## config.mk

```make
export PLATFORM = asap7
export DESIGN_NAME = pipe_stage_buf_flat
export DESIGN_NICKNAME = d
export VERILOG_FILES = /design/src/rtl/pipe_stage_buf_if.sv /design/src/rtl/pipe_stage_buf.sv /design/src/flat_wrapper.sv
export SDC_FILE = /design/constraint.sdc
export NUM_CORES = 1
export LEC_CHECK = 0
export ABC_AREA = 0
export BUFFER_PORTS_ARGS = -buffer_cell BUFx2_ASAP7_75t_R
export CORE_MARGIN = 1.2
export CORE_UTILIZATION = 30
export CORNER = TC
export DETAILED_ROUTE_END_ITERATION = 16
export PLACE_DENSITY = 0.61
export SLEW_MARGIN = 20
export SYNTH_ARGS = -nofsm -noshare
export SYNTH_HDL_FRONTEND = slang
export SYNTH_SLANG_ARGS = --single-unit
```

## constraint.sdc

```tcl
# times in ps, capacitances in fF
create_clock -name clk_i -period 320 [get_ports clk_i]
set_clock_uncertainty 10 [all_clocks]
set_input_delay 16 -clock clk_i [delete_from_list [all_inputs] [get_ports clk_i]]
set_output_delay 16 -clock clk_i [all_outputs]
set_load 1 [all_outputs]
```

## src/rtl/pipe_stage_buf_if.sv

```systemverilog
// Valid/ready handshake bundle carrying one pipeline-stage payload and its control field.
// The master drives valid/data/ctrl and the slave returns ready.
interface pipe_stage_buf_if #(
  parameter int unsigned DATA_W = 160,
  parameter int unsigned CTRL_W = 6
);
  logic              valid;
  logic              ready;
  logic [DATA_W-1:0] data;
  logic [CTRL_W-1:0] ctrl;

  modport master (
    output valid,
    output data,
    output ctrl,
    input  ready
  );

  modport slave (
    input  valid,
    input  data,
    input  ctrl,
    output ready
  );
endinterface

```

## src/rtl/pipe_stage_buf.sv

```systemverilog
// Two-entry skid buffer between pipeline stages with flush, bubble gating and a
// saturating stall counter. Main entry M drives the outputs and skid entry S backs it up.
module pipe_stage_buf #(
  parameter int unsigned       DATA_W      = 160,
  parameter int unsigned       CTRL_W      = 6,
  parameter logic [DATA_W-1:0] BUBBLE_DATA = DATA_W'(32'h0000_0013),
  parameter int unsigned       CNT_W       = 16
) (
  input  logic                 clk_i,
  input  logic                 rst_ni,
  pipe_stage_buf_if.slave      in_if,
  pipe_stage_buf_if.master     out_if,
  input  logic                 flush_i,
  output logic [1:0]           occupancy_o,
  output logic [CNT_W-1:0]     stall_cnt_o
);

  localparam logic [1:0] StEmpty = 2'b00;
  localparam logic [1:0] StOne   = 2'b10;
  localparam logic [1:0] StFull  = 2'b11;

  localparam logic [CNT_W-1:0] CntMax = {CNT_W{1'b1}};

  logic              m_valid_q, m_valid_d;
  logic              s_valid_q, s_valid_d;
  logic [DATA_W-1:0] m_data_q, m_data_d, s_data_q;
  logic [CTRL_W-1:0] m_ctrl_q, m_ctrl_d, s_ctrl_q;
  logic [CNT_W-1:0]  stall_cnt_q, stall_cnt_d;
  logic              m_load, s_load;
  logic              in_ready, acc, fire;

  // in_ready depends only on registered state and flush, so a stall never
  // chains combinationally from downstream ready to upstream ready.
  assign in_ready = !s_valid_q && !flush_i;
  assign acc      = in_if.valid && in_ready;
  assign fire     = m_valid_q && out_if.ready;

  always_comb begin
    m_valid_d = m_valid_q;
    s_valid_d = s_valid_q;
    m_load    = 1'b0;
    s_load    = 1'b0;
    m_data_d  = in_if.data;
    m_ctrl_d  = in_if.ctrl;
    case ({m_valid_q, s_valid_q})
      StOne: begin
        if (fire) begin
          m_load    = acc;
          m_valid_d = acc;
        end else if (acc) begin
          s_load    = 1'b1;
          s_valid_d = 1'b1;
        end
      end
      StFull: begin
        if (fire) begin
          m_load    = 1'b1;
          m_data_d  = s_data_q;
          m_ctrl_d  = s_ctrl_q;
          s_valid_d = 1'b0;
        end
      end
      default: begin
        // Empty, and the unreachable S-without-M encoding, both restart cleanly.
        s_valid_d = 1'b0;
        m_load    = acc;
        m_valid_d = acc;
      end
    endcase
    if (flush_i) begin
      m_valid_d = 1'b0;
      s_valid_d = 1'b0;
    end
  end

  always_comb begin
    stall_cnt_d = stall_cnt_q;
    if (m_valid_q && !out_if.ready && (stall_cnt_q != CntMax)) begin
      stall_cnt_d = stall_cnt_q + 1'b1;
    end
  end

  always_ff @(posedge clk_i or negedge rst_ni) begin
    if (!rst_ni) begin
      m_valid_q   <= 1'b0;
      s_valid_q   <= 1'b0;
      stall_cnt_q <= '0;
    end else begin
      m_valid_q   <= m_valid_d;
      s_valid_q   <= s_valid_d;
      stall_cnt_q <= stall_cnt_d;
    end
  end

  // Payload registers are enable-loaded only; the valid bits decide visibility.
  always_ff @(posedge clk_i or negedge rst_ni) begin
    if (!rst_ni) begin
      m_data_q <= BUBBLE_DATA;
      m_ctrl_q <= '0;
      s_data_q <= BUBBLE_DATA;
      s_ctrl_q <= '0;
    end else begin
      if (m_load) begin
        m_data_q <= m_data_d;
        m_ctrl_q <= m_ctrl_d;
      end
      if (s_load) begin
        s_data_q <= in_if.data;
        s_ctrl_q <= in_if.ctrl;
      end
    end
  end

  assign in_if.ready  = in_ready;
  assign out_if.valid = m_valid_q;
  assign out_if.data  = m_valid_q ? m_data_q : BUBBLE_DATA;
  assign out_if.ctrl  = m_ctrl_q & {CTRL_W{m_valid_q}};
  assign occupancy_o  = {1'b0, m_valid_q} + {1'b0, s_valid_q};
  assign stall_cnt_o  = stall_cnt_q;

endmodule

```

## src/flat_wrapper.sv

```systemverilog
// flat-port wrapper written by rule: the top's interface ports become plain ports
module pipe_stage_buf_flat 
#(
  parameter int unsigned       DATA_W      = 160,
  parameter int unsigned       CTRL_W      = 6,
  parameter logic [DATA_W-1:0] BUBBLE_DATA = DATA_W'(32'h0000_0013),
  parameter int unsigned       CNT_W       = 16
)
  (clk_i, rst_ni, flush_i, occupancy_o, stall_cnt_o, in_if_valid, in_if_data, in_if_ctrl, in_if_ready, out_if_valid, out_if_data, out_if_ctrl, out_if_ready);
  pipe_stage_buf_if #(.DATA_W(DATA_W), .CTRL_W(CTRL_W)) in_if_i ();
  pipe_stage_buf_if #(.DATA_W(DATA_W), .CTRL_W(CTRL_W)) out_if_i ();
  input  logic clk_i;
  input  logic rst_ni;
  input  logic flush_i;
  output logic [1:0] occupancy_o;
  output logic [CNT_W-1:0] stall_cnt_o;
  input wire logic [$bits(in_if_i.valid)-1:0] in_if_valid;
  input wire logic [$bits(in_if_i.data)-1:0] in_if_data;
  input wire logic [$bits(in_if_i.ctrl)-1:0] in_if_ctrl;
  output wire logic [$bits(in_if_i.ready)-1:0] in_if_ready;
  output wire logic [$bits(out_if_i.valid)-1:0] out_if_valid;
  output wire logic [$bits(out_if_i.data)-1:0] out_if_data;
  output wire logic [$bits(out_if_i.ctrl)-1:0] out_if_ctrl;
  input wire logic [$bits(out_if_i.ready)-1:0] out_if_ready;
  assign in_if_i.valid = in_if_valid;
  assign in_if_i.data = in_if_data;
  assign in_if_i.ctrl = in_if_ctrl;
  assign in_if_ready = in_if_i.ready;
  assign out_if_valid = out_if_i.valid;
  assign out_if_data = out_if_i.data;
  assign out_if_ctrl = out_if_i.ctrl;
  assign out_if_i.ready = out_if_ready;
  pipe_stage_buf #(.DATA_W(DATA_W), .CTRL_W(CTRL_W), .BUBBLE_DATA(BUBBLE_DATA), .CNT_W(CNT_W)) u_core (.clk_i(clk_i), .rst_ni(rst_ni), .in_if(in_if_i), .out_if(out_if_i), .flush_i(flush_i), .occupancy_o(occupancy_o), .stall_cnt_o(stall_cnt_o));
endmodule
```

## asap7_excerpts/config.mk

```make
# Some lines of asap7/config.mk
# A value set with ?= is a default, which the design's own settings replace.
export DONT_USE_CELLS          = *x1p*_ASAP7* *xp*_ASAP7*
export DONT_USE_CELLS          += SDF* ICG*
export IO_PLACER_H             ?= M4
export IO_PLACER_V             ?= M5
export PLACE_DENSITY ?= 0.60
export MIN_ROUTING_LAYER       ?= M2
export MIN_CLK_ROUTING_LAYER   ?= M4
export MAX_ROUTING_LAYER       ?= M7
```

## asap7_excerpts/tech.lef

```lef
# Some lines of asap7/lef/asap7_tech_1x_201209.lef
LAYER M2
  TYPE ROUTING ;
  DIRECTION HORIZONTAL ;
  WIDTH 0.018 ;
  PITCH 0.045 0.036 ;
END M2
LAYER M3
  TYPE ROUTING ;
  DIRECTION VERTICAL ;
  PITCH 0.036 ;
  WIDTH 0.018 ;
END M3
LAYER M4
  TYPE ROUTING ;
  DIRECTION HORIZONTAL ;
  PITCH 0.048 ;
  WIDTH 0.024 ;
END M4
LAYER M5
  TYPE ROUTING ;
  DIRECTION VERTICAL ;
  PITCH 0.048 ;
  WIDTH 0.024 ;
END M5
LAYER M6
  TYPE ROUTING ;
  DIRECTION HORIZONTAL ;
  PITCH 0.064 ;
  WIDTH 0.032 ;
END M6
LAYER M7
  TYPE ROUTING ;
  DIRECTION VERTICAL ;
  PITCH 0.064 ;
  WIDTH 0.032 ;
  TYPE ROUTING ;
  DIRECTION VERTICAL ;
END M7
# Some lines of asap7/lef/asap7sc7p5t_28_R_1x_220121a.lef
SITE asap7sc7p5t
  CLASS CORE ;
  SIZE 0.054 BY 0.270 ;
END asap7sc7p5t
```

## asap7_excerpts/setRC.tcl

```tcl
# Some lines of asap7/setRC.tcl
# Resistance in kohm and capacitance in fF, per um of wire. Final timing uses extracted values instead.
set_layer_rc -layer M2 -resistance 4.62311E-02 -capacitance 1.84542E-01
set_layer_rc -layer M3 -resistance 3.63251E-02 -capacitance 1.53955E-01
set_layer_rc -layer M4 -resistance 2.03083E-02 -capacitance 1.89434E-01
set_layer_rc -layer M5 -resistance 1.93005E-02 -capacitance 1.71593E-01
set_layer_rc -layer M6 -resistance 1.18619E-02 -capacitance 1.76146E-01
set_layer_rc -layer M7 -resistance 1.25311E-02 -capacitance 1.47030E-01
set_wire_rc -signal -resistance 3.23151E-02 -capacitance 1.73323E-01
set_wire_rc -clock -resistance 5.13971E-02 -capacitance 1.44549E-01
```

## asap7_excerpts/cells.lib

```liberty
/* An excerpt, not the whole library; the values are those that the flow read. It holds, for a
   selection of cell families, the type with the most total area after synthesis of the first run.
   Some cells of the worst setup path after layout of the first run are included. Some of that
   path's arcs have their delay table, with only the index points near the path's slews and loads.
   Where several tables fit an arc's edges, the slowest sets its delay; tables that set no delay on
   this path are left out. Units and nominal conditions, the same in each file, are given once.
   Other cells, attributes and tables are omitted. */
/* asap7/lib/NLDM/asap7sc7p5t_AO_RVT_TT_nldm_211120.lib.gz */
library (asap7sc7p5t_AO_RVT_TT_nldm_211120) {
  delay_model : table_lookup;
  capacitive_load_unit (1,ff);
  leakage_power_unit : "1pW";
  time_unit : "1ps";
  voltage_unit : "1V";
  nom_temperature : 25;
  nom_voltage : 0.7;
  operating_conditions (PVT_0P7V_25C) {
    process : 1;
    temperature : 25;
    voltage : 0.7;
  }
  lu_table_template (delay_template_7x7_x1) {
    variable_1 : input_net_transition;
    variable_2 : total_output_net_capacitance;
  }
  cell (AOI21x1_ASAP7_75t_R) {
    area : 0.11664;
    leakage_power () {
      value : 126.959;
    }
    pin (Y) {
      direction : output;
      function : "(!A1 * !B) + (!A2 * !B)";
      timing () {
        related_pin : "B";
        timing_sense : negative_unate;
        timing_type : combinational;
        when : "(A1 * !A2)";
        cell_rise (delay_template_7x7_x1) {
          index_1 ("10, 20");
          index_2 ("0.36, 0.72");
          values ( \
            "10.3047, 11.7541", \
            "13.0771, 14.8806" \
          );
        }
      }
    }
    pin (A1) {
      direction : input;
      capacitance : 1.11252;
    }
    pin (A2) {
      direction : input;
      capacitance : 0.963289;
    }
    pin (B) {
      direction : input;
      capacitance : 1.13437;
    }
  }
}
/* asap7/lib/NLDM/asap7sc7p5t_INVBUF_RVT_TT_nldm_220122.lib.gz */
library (asap7sc7p5t_INVBUF_RVT_TT_nldm_211120) {
  lu_table_template (delay_template_7x7_x1) {
    variable_1 : input_net_transition;
    variable_2 : total_output_net_capacitance;
  }
  cell (BUFx10_ASAP7_75t_R) {
    area : 0.20412;
    pin (Y) {
      direction : output;
      function : "A";
      timing () {
        related_pin : "A";
        timing_sense : positive_unate;
        timing_type : combinational;
        cell_fall (delay_template_7x7_x1) {
          index_1 ("10, 20, 40, 80");
          index_2 ("46.08, 92.16");
          values ( \
            "39.8417, 55.6574", \
            "43.5095, 59.3371", \
            "50.4936, 66.3514", \
            "61.8474, 77.7196" \
          );
        }
      }
    }
    pin (A) {
      direction : input;
      capacitance : 1.20694;
    }
  }
  cell (BUFx2_ASAP7_75t_R) {
    area : 0.0729;
    leakage_power () {
      value : 136.426;
    }
    pin (Y) {
      direction : output;
      function : "A";
    }
    pin (A) {
      direction : input;
      capacitance : 0.534279;
    }
  }
}
/* asap7/lib/NLDM/asap7sc7p5t_OA_RVT_TT_nldm_211120.lib.gz */
library (asap7sc7p5t_OA_RVT_TT_nldm_211120) {
  lu_table_template (delay_template_7x7_x1) {
    variable_1 : input_net_transition;
    variable_2 : total_output_net_capacitance;
  }
  cell (OA21x2_ASAP7_75t_R) {
    area : 0.10206;
    leakage_power () {
      value : 177.822;
    }
    pin (Y) {
      direction : output;
      function : "(A1 * B) + (A2 * B)";
      timing () {
        related_pin : "A1";
        timing_sense : positive_unate;
        timing_type : combinational;
        cell_fall (delay_template_7x7_x1) {
          index_1 ("160, 320");
          index_2 ("1.44, 2.88");
          values ( \
            "49.133, 53.105", \
            "63.2581, 67.6833" \
          );
        }
      }
    }
    pin (A1) {
      direction : input;
      capacitance : 0.554684;
    }
    pin (A2) {
      direction : input;
      capacitance : 0.584891;
    }
    pin (B) {
      direction : input;
      capacitance : 0.572654;
    }
  }
}
/* asap7/lib/NLDM/asap7sc7p5t_SEQ_RVT_TT_nldm_220123.lib */
library (asap7sc7p5t_SEQ_RVT_TT_nldm_220123) {
  lu_table_template (delay_template_7x7) {
    variable_1 : input_net_transition;
    variable_2 : total_output_net_capacitance;
  }
  cell (DFFASRHQNx1_ASAP7_75t_R) {
    area : 0.37908;
    leakage_power () {
      value : 288.555;
    }
    pin (QN) {
      direction : output;
      function : "IQN";
      timing () {
        related_pin : "CLK";
        timing_sense : non_unate;
        timing_type : rising_edge;
        cell_rise (delay_template_7x7) {
          index_1 ("10, 20, 40");
          index_2 ("2.88, 5.76");
          values ( \
            "66.7304, 80.8384", \
            "70.0939, 84.197", \
            "75.668, 89.7751" \
          );
        }
      }
    }
    pin (CLK) {
      direction : input;
      capacitance : 0.462899;
    }
    pin (D) {
      direction : input;
      capacitance : 0.561679;
    }
    pin (RESETN) {
      direction : input;
      capacitance : 0.73979;
    }
    pin (SETN) {
      direction : input;
      capacitance : 1.07945;
    }
    ff (IQN,IQNN) {
      clear : "!SETN";
      clocked_on : "CLK";
      next_state : "!D";
      preset : "!RESETN";
    }
  }
}
/* asap7/lib/NLDM/asap7sc7p5t_SIMPLE_RVT_TT_nldm_211120.lib.gz */
library (asap7sc7p5t_SIMPLE_RVT_TT_nldm_211120) {
  lu_table_template (delay_template_7x7_x1) {
    variable_1 : input_net_transition;
    variable_2 : total_output_net_capacitance;
  }
  cell (NOR2x1_ASAP7_75t_R) {
    area : 0.08748;
    leakage_power () {
      value : 82.0628;
    }
    pin (Y) {
      direction : output;
      function : "(!A * !B)";
    }
    pin (A) {
      direction : input;
      capacitance : 1.00136;
    }
    pin (B) {
      direction : input;
      capacitance : 1.01718;
    }
  }
  cell (NOR2x2_ASAP7_75t_R) {
    area : 0.1458;
    pin (Y) {
      direction : output;
      function : "(!A * !B)";
      timing () {
        related_pin : "A";
        timing_sense : negative_unate;
        timing_type : combinational;
        cell_fall (delay_template_7x7_x1) {
          index_1 ("10, 20, 40");
          index_2 ("1.44, 2.88, 5.76");
          values ( \
            "10.4477, 12.9059, 17.7242", \
            "13.5865, 16.426, 21.2654", \
            "18.053, 21.9103, 27.9938" \
          );
        }
      }
    }
    pin (A) {
      direction : input;
      capacitance : 1.93079;
    }
    pin (B) {
      direction : input;
      capacitance : 2.05083;
    }
  }
}
```

=== Yosys cells after proc, flatten, opt, wreduce, memory -nomap -nowiden ===
Index checks and enable logic that the tools add are counted.

* Input port bits: 171
* Bits in writable memories: 0
* Memory bits (read-only): 0
* Memories kept: 0
* Bits in registers: 350
* Latch bits: 0

* Equal/unequal tests: 8
* Div/mod/pow operators: 0
* Shift operators: 0
* $mul: 0
* Bitwise operators: 1
* Reductions and logical operators: 10
* Add/sub/neg operators: 2
* Multiplexer cells: 19
* Order comparisons: 0

{| class="wikitable"
|+ Operators with widths
! operator !! count
|-
| 160-bit 2-to-1 mux || 3
|-
| 16-bit by 1-bit adder with 16-bit output (second input constant) || 1
|-
| 16-bit != test (second input constant) || 1
|-
| 6-bit 2-to-1 mux || 2
|-
| 1-bit 2-to-1 mux || 11
|-
| 3-bit by 2-bit != test with 1-bit output (second input constant) || 3
|-
| 6-bit AND || 1
|-
| 1-bit one-hot mux with 2 select lines || 3
|-
| 1-bit logical AND || 5
|-
| 2-bit equality test (second input constant) || 2
|-
| 1-bit zero test || 3
|-
| 3-bit != test (second input constant) || 1
|-
| 3-bit AND reduction || 1
|-
| 1-bit by 1-bit adder with 2-bit output || 1
|-
| 2-bit != test (second input constant) || 1
|-
| 2-bit AND reduction || 1
|}

=== Longest topological paths before layout ===
Gate-level depths: netlist of the first run.

* Depth in word-level cells: 7
* Depth in mapped cells: 8

=== Worst setup path after synthesis of the first run ===
OpenSTA, ideal clock, no wires.

* Path kind: reg2reg
* Start point: register u_core.stall_cnt_q[1], in the netlist u_core.stall_cnt_o[1]
* End point: register u_core.stall_cnt_q[14], in the netlist u_core.stall_cnt_o[14]
* Buffers on the path: 1
* Library setup time: 28.3 ps
* Clock period less this slack: 284.8 ps
* Slack: 35.2 ps
* Stages on the path, launching flop included: 6
* Data arrival time: 246.5 ps
* Path through: DFFASRHQNx1 > OR4x1 > OR4x1 > BUFx3 > AND3x1 > XNOR2x1

* Word-level cells in the longest chain between the ends: 2
* Elaborated cells between the ends (all ways): 3
* Classes of those cells: add/sub: 1; eq/ne: 1; reduce/logical: 1

{| class="wikitable"
|+ Ends and longest elaborated chain
! what !! RTL line !! RTL
|-
| start: declaration || pipe_stage_buf.sv:28 || <nowiki>logic [CNT_W-1:0] stall_cnt_q, stall_cnt_d;</nowiki>
|-
| start signal: assignment || pipe_stage_buf.sv:91 || <nowiki>stall_cnt_q <= stall_cnt_d;</nowiki>
|-
| branches (longest 2 deep; another with 16-bit by 1-bit adder with 16-bit output) || - ||
|}

Parallel ways; which one is timed is not known.
A chain may end at the register's enable or synchronous reset.

=== Worst setup path in the final report of the first run ===
* Start point: register u_core.m_valid_q, in the netlist u_core.out_if.valid
* End point: register u_core.m_data_q[58]

* Word-level cells in the longest chain between the ends: 3
* Elaborated cells between the ends (all ways): 8
* Classes of those cells: eq/ne: 2; mux: 5; reduce/logical: 1

{| class="wikitable"
|+ Ends and longest elaborated chain
! what !! RTL line !! RTL
|-
| start: declaration || pipe_stage_buf.sv:24 || <nowiki>logic m_valid_q, m_valid_d;</nowiki>
|-
| start signal: assignment || pipe_stage_buf.sv:89 || <nowiki>m_valid_q <= m_valid_d;</nowiki>
|-
| 1-bit logical AND || pipe_stage_buf.sv:36 || <nowiki>assign fire = m_valid_q && out_if.ready;</nowiki>
|-
| 1-bit 2-to-1 mux, or another cell as far along || pipe_stage_buf.sv:56 || <nowiki>if (fire) begin</nowiki>
|-
| 1-bit one-hot mux with 2 select lines or 160-bit 2-to-1 mux (tied branches) || pipe_stage_buf.sv:45 || <nowiki>case ({m_valid_q, s_valid_q})</nowiki>
|-
| end signal: assignment || pipe_stage_buf.sv:104 || <nowiki>m_data_q <= m_data_d;</nowiki>
|-
| end: declaration || pipe_stage_buf.sv:26 || <nowiki>logic [DATA_W-1:0] m_data_q, m_data_d, s_data_q;</nowiki>
|}

Parallel ways exist; a longest one is shown, timed or not.

=== Use of the excerpt's cells after synthesis of the first run ===
{| class="wikitable"
|+ Cells by type
! cell !! count !! area of all instances (sq um)
|-
| DFFASRHQNx1 || 350 || 132.678
|-
| AOI21x1 || 336 || 39.191
|-
| NOR2x1 || 335 || 29.306
|-
| OA21x2 || 168 || 17.146
|-
| BUFx2 || 103 || 7.509
|-
| NOR2x2 || 3 || 0.437
|-
| types not in the excerpt (23) || 473 || 44.134
|-
| total || 1,768 || 270.401
|}

=== Cell delays on the worst setup path of the routed design of the first run ===
Extracted parasitics: loads include the wires, and delays are computed at the effective capacitance, not at the whole load.

* Path kind: reg2reg
* Clock arrival at the launching flip-flop: 93.1 ps

{| class="wikitable"
|+ Arcs
! cell !! arc !! edges !! wire delay to the input (ps) !! slew at the input (ps) !! load capacitance (fF) !! cell delay (ps) !! output arrival (ps)
|-
| DFFASRHQNx1 || CLK -> QN || rise -> rise || 0.0 || 17.6 || 3.27 || 71.1 || 164.2
|-
| BUFx3 || A -> Y || rise -> rise || 0.2 || 43.2 || 4.77 || 31.3 || 195.7
|-
| NOR2x2 || A -> Y || rise -> fall || 0.3 || 19.4 || 5.41 || 20.2 || 216.2
|-
| BUFx10 || A -> Y || fall -> fall || 0.4 || 25.7 || 61.16 || 33.0 || 249.5
|-
| OA21x2 || A1 -> Y || fall -> fall || 68.2 || 215.6 || 1.27 || 53.5 || 371.2
|-
| AOI21x1 || B -> Y || fall -> rise || 0.1 || 15.5 || 0.71 || 13.4 || 384.7
|}

* Data arrival time: 384.8 ps
* Data required time: 380.1 ps
* Slack: -4.7 ps

==> results of run 1 <==
[worst max path at each step]
stage / startpoint / endpoint / cells past startpoint
after floorplan: u_core.stall_cnt_o[1] / u_core.stall_cnt_o[14] / 5
after global placement: u_core.out_if.valid / u_core.m_data_q[0] / 6
after detailed placement: u_core.out_if.valid / u_core.s_data_q[6] / 6
after CTS: u_core.out_if.valid / occupancy_o[0] / 4
after global routing: u_core.out_if.valid / out_if_data[84] / 4
final: u_core.out_if.valid / u_core.m_data_q[58] / 5
[Yosys cell counts]
cell type    number  area (µm²)
NAND3x1           2       0.321
AO22x1            1       0.131
BUFx6f            5       0.729
OA22x2            1       0.146
AND4x1            6       0.612
XOR2x2            1       0.160
OA211x2           1       0.117
NAND2x2           1       0.146
NOR3x1            1       0.160
BUFx2           103        7.51
BUFx3            49        4.29
NOR2x1          335        29.3
OAI21x1           1       0.117
AO21x1          333        29.1
TIEHIx1           1      0.0437
XNOR2x1           3       0.525
BUFx4f            1       0.117
XNOR2x2           6       0.962
OA21x2          168        17.1
AND2x2            5       0.437
DFFASRHQNx1     350         133
INVx1            22       0.962
AND3x1            4       0.350
OR4x1            11        1.12
AOI21x1         336        39.2
NAND2x1           5       0.437
NOR2x2            3       0.437
AND5x1            2       0.233
BUFx12f          11        2.89
[routing by layer]
layer | part of all wire [%] | track usage (%)
M7 | 0 | 0
M6 | 0 | 0
M5 | 2.7 | 1.37
M4 | 11 | 1.93
M3 | 50 | 17.6
M2 | 36 | 20.1
[logic make-up (layout without fill, tap and decap cells)]
kind of cell / Yosys count / after routing
AND/OR/NAND/NOR: 375 / 375
buffers and inverters: 191 / 1359
flip-flops: 350 / 350
other: 1 / 350
AO/OA/AOI/OAI: 841 / 841
XOR/XNOR: 10 / 10
[tightest hold or removal path: stages]
cell	delay, ps
BUFx2	15
BUFx2	17
BUFx2	17
BUFx2	18
BUFx2	19
AO21x1	20
[sequential cells by signal, indices dropped and copies added, names as in the netlist]
register and flops:
u_core.s_ctrl_q 6, u_core.m_ctrl_q 6, u_core.m_data_q 160, u_core.out_if.valid 1, u_core.stall_cnt_o 16, u_core.s_data_q 160, u_core.s_valid_q 1
[power by group]
part / internal [mW] / switching (mW)
sequential: 1.54 / 0.223
clock: 0.554 / 0.497
combinational: 0.655 / 0.537
total: 2.75 / 1.26
[timing repair]
action | in CTS | in global routing
setup endpoints to repair | 173 | 160
pin swaps | 0 | 6
hold buffers | 548 | 274
setup buffers | 8 | 2
resized for setup | 49 | 60
endpoints found under the hold margin | 685 | 196
gates cloned | 6 | 6
[layout make-up]
class                   count  area [µm²]  share of cell area, %
clock inverters             8       0.991                  0.253
well taps                 276        8.05                   2.05
repair buffers           1297         103                   26.3
flip-flops and latches    350         133                   33.9
clock buffers              32        8.30                   2.12
tie cells                 350        15.3                   3.91
inverters                  22       0.991                  0.253
multi-input cells        1226         122                   31.2
[through the flow]
step	instances	total power [mW]
CTS	3281	3.94
global route	3561	4.14
detailed placement	2679	2.76
finish	3561	4.01
global placement	2679	2.74
floorplan	2117	2.49
[cells in the final DEF, fill, tap and decap left out, types with 3 or more instances in the layout]
cell type and n:
AO21x1 333, NAND2x1 5, INVx1 21, OR4x1 11, XNOR2x2 6, BUFx4f 5
XNOR2x1 3, TIEHIx1 350, BUFx6f 32, AND4x1 5, NOR2x1 316, BUFx8 11
DFFASRHQNx1 350, BUFx3 98, AND3x1 4, BUFx12f 6, BUFx2 1142, INVx3 4
BUFx24 3, OA21x2 168, NOR2x2 22, BUFx16f 25, AOI21x1 336, AND2x2 5
BUFx10 7
==> reports/results.txt, run 1 <==
Status - finished, violations left
Violated checks - setup timing
Worst hold path endpoint - u_core.s_data_q[29]
Dpl ws - 0.668 ps
Core ar. - 890 µm²
Max-cap viol count - 0
Gr ovfl total - 0
Initial cell density of the core - 30.4%
Inserted Clock Buffers - 22
Seq/Total Area, Yosys - 49.1%
Chip Height - 32.4 µm
Compound-cell area share of the yosys netlist - 31.8%
Crit path required time - 380 ps
Ys Warns - 1
Setup slack after layout - -4.69 ps
Slew Limit Headroom - 15.3%
R2r startpoint - u_core.out_if.valid
Vias in the first global route - 21100
Post-synthesis cell count - 1768
Share of layout cells above drive strength 1 - 47.0%
Htree depth - 1
Critical Path AT - 385 ps
Crit path cell chain - BUFx3, NOR2x2, BUFx10, OA21x2, AOI21x1
Post-synthesis register bit count - 350
GP Congestion - 0.556
Endpoint type of the worst setup path - flop
Util after Layout - 44.0%
CP top delay family - flip-flops
ANT cells - 0
Clock sink count - 350
Reg2Reg Depth - 5
Setup_tns - -13.8 ps
Xor/xnor cell area share of the yosys netlist - 0.609%
Crit-path max FO - 80
Placed cell area - 316 µm²
Netlist cell types - 29
Hold path startpoint - in_if_data[29]
Filler instances - 3889
Vias/cell - 6.67
Vias - 23700
Worst hold path class - primary input to flop
Tmin final - 325 ps
Final slew viol count - 0
Worst slew pin tran - 271 ps
CP max-delay cell - DFFASRHQNx1
WL/cell - 2.26 µm
I/O pin total - 357
M4 WL post-DR - 896 µm
Clock buffer depth - 3
Root Buffer - BUFx8
First-pass detailed-route iteration total - 4
Mean post-synth cell area - 0.153 µm²
Fmax - 3080 MHz
Total Routed Length - 8050 µm
Chip width - 32.4 µm
DRC viols - 0
Final instance area - 392 µm²
Worst flop-to-flop path endpoint - u_core.m_data_q[58]
Final hold slack - 3.94 ps
# nets final - 3440
Clock slew at reported path FFs - 18 ps
Critical path class - flop to flop
Final Cycle Share - 101%
Layout area overhead - 44.8%
First-pass GRT wire length - 11600 µm
Die ar. - 1050 µm²
Final setup fails - 7
Port Buf Inserts - 356
Simple-gate share of the synthesized area - 12.4%
Starting DRT DRC Count - 453
Post-Syn Area - 270 µm²
Startpoint Class - flop
Hold Crit Depth - 6
Clock latency on the worst-skew pair - 101 ps
Adder-Cell Fraction of Synth Area - 0%
Final hold vios - 0
RSZ-0062 raised after global routing - true
M3 Wirelength - 4070 µm
TritonCTS clock tree - done
WP buf/inv - 2
Detail Route Antenna Nets - 0
Main combinational cell family by area after synthesis - compound AO/OA/AOI/OAI gates
Static leakage - 287 nW
Largest net degree at the start of global routing - 81
Site Rows - 110
Slowest cell delay on critical path - 71 ps
Power Density - 10200 nW/µm²
M2 wire length - 2870 µm
Detail Placement HPWL - 4920 µm
Maximum VDD drop - 4.02 mV
Tot GR Track Use - 8.44%
R2R Setup Slk - -5 ps
Note: power is estimated with default switching activity, not from simulation.
==> run 2, diff against run 1 <==
--- a/config.mk
+++ b/config.mk
@@ -6,7 +6,7 @@
 export NUM_CORES = 1
 export LEC_CHECK = 0
 export ABC_AREA = 0
-export BUFFER_PORTS_ARGS = -buffer_cell BUFx2_ASAP7_75t_R
+export BUFFER_PORTS_ARGS = -buffer_cell BUFx4_ASAP7_75t_R
 export CORE_MARGIN = 1.2
 export CORE_UTILIZATION = 30
 export CORNER = TC
==> reports/results.txt, run 2 (synthesized netlist as in run 1, its figures left out) <==
Tot GR Track Use - 8.64%
Clock slew at reported path FFs - 19 ps
Setup crit end - u_core.m_data_q[126]
Vias/cell - 6.78
Power Density - 9730 nW/µm²
Final setup fails - 184
Worst hold path class - primary input to flop
Clock sink count - 350
GP Congestion - 0.572
R2r startpoint - u_core.out_if.valid
Detail Route Antenna Nets - 0
Startpoint Class - flop
R2R Setup Slk - -17 ps
Maximum VDD drop - 3.83 mV
Commonest cells after routing, fill and taps aside - 709 x BUFx2, 350 x DFFASRHQNx1, 350 x TIEHIx1, 336 x AOI21x1, 333 x AO21x1
M4 WL post-DR - 885 µm
Gr ovfl total - 0
Tmin final - 337 ps
ANT cells - 0
Endpoint type of the worst setup path - flop
Critical Path AT - 398 ps
Layout area overhead - 59.2%
Core ar. - 890 µm²
Footprint of the multi-input gates - 130 µm²
Fmax - 2960 MHz
Placed cell area - 327 µm²
Critical path class - flop to flop
Vias in the first global route - 21300
Static leakage - 383 nW
Detail Placement HPWL - 5070 µm
Root Buffer - BUFx8
DR top layer - M5
Violated checks - setup timing
Initial cell density of the core - 30.4%
M2 wire length - 3030 µm
RSZ-0062 raised after global routing - true
Site Rows - 110
Clock buffer depth - 3
Total Routed Length - 8580 µm
Port Buf Inserts - 356
TritonCTS clock tree - done
Final slew viol count - 0
Chip width - 32.4 µm
CP Launch Point - u_core.out_if.valid
Die ar. - 1050 µm²
Crit-path max FO - 6
Clock latency on the worst-skew pair - 99 ps
M3 Wirelength - 4400 µm
Final hold vios - 0
Largest net degree at the start of global routing - 77
Crit path required time - 381 ps
Setup slack after layout - -17.3 ps
Dpl ws - 14.4 ps
# nets final - 3434
Status - finished, violations left
First-pass detailed-route iteration total - 4
Share of layout cells above drive strength 1 - 50.6%
DRC viols - 0
I/O pin total - 357
Max-cap viol count - 0
Worst flop-to-flop path endpoint - u_core.m_data_q[126]
First-pass GRT wire length - 11800 µm
Starting DRT DRC Count - 471
Final Cycle Share - 105%
Worst slew pin tran - 262 ps
Reg area - 133 µm²
Util after Layout - 48.4%
Reg2Reg Depth - 11
Vias - 24100
Filler instances - 3793
WL/cell - 2.41 µm
Slew Limit Headroom - 18.0%
Inserted Clock Buffers - 22
Final instance area - 430 µm²
Commonest non-fill, non-tap cell in the layout - BUFx2
Chip Height - 32.4 µm
Htree depth - 1
## run 2: layer usage
layer / vias up / track usage (%)
M5: 0 / 1.64
M7: - / 0
M6: 0 / 0
M4: 228 / 2.03
M3: 1710 / 17.9
M2: 13500 / 20.4
M1: 8652 / -
## run 2: metrics by stage
stage | TNS (ps) | cells | total power [mW] | hold WS, ps
floorplan | 0 | 2117 | 2.49 | -20.7
global placement | 0 | 2688 | 2.81 | 20.7
detailed placement | 0 | 2688 | 2.83 | 20.9
CTS | -178 | 3314 | 4.05 | -51.6
global route | -5252 | 3554 | 4.31 | 0.334
finish | -1011 | 3554 | 4.19 | 6.60
## run 2: how the worst min path moves through the flow
stage / startpoint / to / slack, ps / cells past startpoint
4_1_cts: in_if_valid / u_core.s_valid_q / -52 / 2
5_1_grt: in_if_data[15] / u_core.m_data_q[15] / 0.3 / 7
3_3_place_gp: rst_ni / u_core.stall_cnt_o[11] / 21 / 1
6_report: in_if_data[151] / u_core.s_data_q[151] / 7 / 6
3_5_place_dp: rst_ni / u_core.stall_cnt_o[11] / 21 / 1
2_1_floorplan: rst_ni / u_core.m_data_q[0] / -21 / 0
## run 2: area by class of cell
cell class                 instances  area share [%]
timing repair buffer            1291            31.3
sequential                       350            30.8
multi-input combinational       1226            30.1
tie                              350            3.56
tap                              276            1.87
clock buffer                      30            1.85
clock inverter                     9           0.251
inverter                          22           0.247
## run 2: report_power, final
part	total [mW]	internal (mW)	switching, mW
logic	1.35	0.790	0.563
clock network	1.03	0.535	0.496
registers	1.80	1.54	0.260
## run 2: worst max-delay path: stages (launching register included)
cell and delay (ps):
DFFASRHQNx1 70, BUFx6f 29, BUFx6f 21, NOR2x2 15
BUFx12f 23, BUFx12f 16, BUFx12f 19, BUFx12f 22
BUFx12f 20, AOI21x1 9, AO21x1 32, AOI21x1 14
## run 2: timing repair
item                       in CTS  in global routing
gates cloned                   21                 42
hold endpoints to repair      654                154
hold buffers                  554                154
pin swaps                      21                  7
setup endpoints to repair     169                454
setup buffers                  12                 46
==> run 3, diff against run 2 <==
--- a/config.mk
+++ b/config.mk
@@ -7,6 +7,7 @@
 export LEC_CHECK = 0
 export ABC_AREA = 0
 export BUFFER_PORTS_ARGS = -buffer_cell BUFx4_ASAP7_75t_R
+export CORE_ASPECT_RATIO = 0.5
 export CORE_MARGIN = 1.2
 export CORE_UTILIZATION = 30
 export CORNER = TC
==> reports/results.txt, run 3 (synthesized netlist as in run 1, its figures left out) <==
Status - finished, violations left
Violated checks - setup timing
Power Density - 9960 nW/µm²
Detail Route Antenna Nets - 0
Share of power burned in the clock network - 23.4%
NetSw - 1.27 mW
Crit path required time - 374 ps
Worst hold path class - primary input to flop
ANT cells - 0
Placed cell area - 321 µm²
Largest net degree at the start of global routing - 103
Clock sink count - 350
Die ar. - 1060 µm²
Port Buf Inserts - 356
Inserted Clock Buffers - 20
Starting DRT DRC Count - 495
Startpoint Class - flop
Total Routed Length - 8290 µm
Switching part of the total - 31.8%
TritonCTS clock tree - done
M4 WL post-DR - 655 µm
Footprint of the multi-input gates - 127 µm²
Setup_tns - -1637 ps
Initial cell density of the core - 30.3%
Gr ovfl total - 0
Setup slack after layout - -41.6 ps
Vias/cell - 7.03
Static leakage - 324 nW
M2 wire length - 2700 µm
Maximum VDD drop - 4.78 mV
Core ar. - 893 µm²
I/O pin total - 357
Reg area - 133 µm²
Site Rows - 78
Combinational share of power - 32.2%
Clock slew at reported path FFs - 23 ps
GP Congestion - 0.558
Final slew viol count - 0
Final instance area - 402 µm²
Crit-path max FO - 83
Tot GR Track Use - 8.62%
First-pass detailed-route iteration total - 4
Critical Path AT - 416 ps
Root Buffer - BUFx8
Final hold slack - 4.74 ps
WL/cell - 2.49 µm
Fmax - 2770 MHz
Non-filler cells, final - 3335
Final Cycle Share - 113%
Commonest non-fill, non-tap cell in the layout - BUFx2
Endpoint type of the worst setup path - flop
Power Internal - 2.73 mW
Critical path class - flop to flop
Chip Height - 23.6 µm
Final setup fails - 153
Tmin final - 362 ps
Clock latency on the worst-skew pair - 93 ps
# placed instances - 2562
Filler instances - 3975
# nets final - 3300
Sequential share of power - 44.3%
Share of layout cells above drive strength 1 - 46.9%
Chip width - 44.9 µm
Detail Placement HPWL - 4870 µm
First-pass GRT wire length - 11800 µm
Final hold vios - 0
Clock buffer depth - 3
M3 Wirelength - 4470 µm
Vias - 23400
Slew Limit Headroom - 25.1%
Vias in the first global route - 20900
Commonest cells after routing, fill and taps aside - 679 x BUFx2, 350 x DFFASRHQNx1, 350 x TIEHIx1, 336 x AOI21x1, 333 x AO21x1
Dpl ws - 12.6 ps
Htree depth - 1
Worst slew pin tran - 240 ps
DRC viols - 0
RSZ-0062 raised after global routing - true
Max-cap viol count - 0
Layout area overhead - 48.7%
-- run 3: cell types whose count changed in the layout (fill, tap and decap cells not counted), moves of 4 or more --
cell / change
NOR2x2: -46
BUFx6f: -43
BUFx12f: -63
BUFx10: +4
BUFx3: -31
NOR2x1: +46
BUFx4: +22
BUFx2: -30
-- run 3: cell type report --
| cell class | count | share of cell area (%) |
|---|---|---|
| flip-flops and latches | 350 | 33.0 |
| multi-input cells | 1226 | 31.5 |
| repair buffers | 1159 | 28.1 |
| tie cells | 350 | 3.81 |
| clock buffers | 25 | 1.67 |
| well taps | 196 | 1.42 |
| inverters | 22 | 0.250 |
| clock inverters | 7 | 0.247 |
-- run 3: final timing paths --
kind / start / endpoint / slack [ps] / cells after the start
min reg2reg: u_core.s_data_q[31] / u_core.m_data_q[31] / 53 / 2
max reg2reg: u_core.s_valid_q / u_core.m_data_q[55] / -42 / 6
max in group asynchronous: rst_ni / u_core.m_data_q[142] / 109 / 7
min: out_if_ready / u_core.m_data_q[23] / 5 / 5
min in group asynchronous: rst_ni / u_core.s_data_q[151] / 22 / 6
max: u_core.s_valid_q / u_core.m_data_q[55] / -42 / 6
-- run 3: repair_timing --
action,CTS,global route
endpoints found under the hold margin,610,151
hold buffers,524,154
gates cloned,11,20
setup buffers,8,25
pin swaps,24,21
endpoints found under the setup margin,169,382
-- run 3: worst max-delay path, stage by stage (launching register included) --
cell,delay (ps)
DFFASRHQNx1,61
BUFx3,26
NAND2x2,12
OA22x2,38
BUFx10,35
OA21x2,62
AOI21x1,14
-- run 3: through the flow --
stage | utilization [%] | total power, mW
2_1_floorplan | - | 2.49
3_3_place_gp | 35.9 | 2.80
3_5_place_dp | 35.9 | 2.81
4_1_cts | 42.2 | 3.90
5_1_grt | 45.0 | 4.12
6_report | 45.0 | 4.00
-- run 3: per-layer routing --
layer | global-route usage [%] | vias to the layer above | part of all wire [%]
M1 | - | 8379 | -
M2 | 18.2 | 13100 | 33
M3 | 19.5 | 1559 | 54
M4 | 1.03 | 406 | 7.9
M5 | 2.89 | 0 | 5.5
M6 | 0 | 0 | 0
M7 | 0 | - | 0
-- run 3: power groups by stage --
stage / combinational [mW] / sequential, mW / clock [mW]
after detailed placement: 1.03 / 1.78 / 0
after CTS: 1.19 / 1.77 / 0.946
final: 1.29 / 1.77 / 0.938
after floorplan: 0.733 / 1.76 / 0
after global routing: 1.35 / 1.79 / 0.983
after global placement: 1.03 / 1.77 / 0
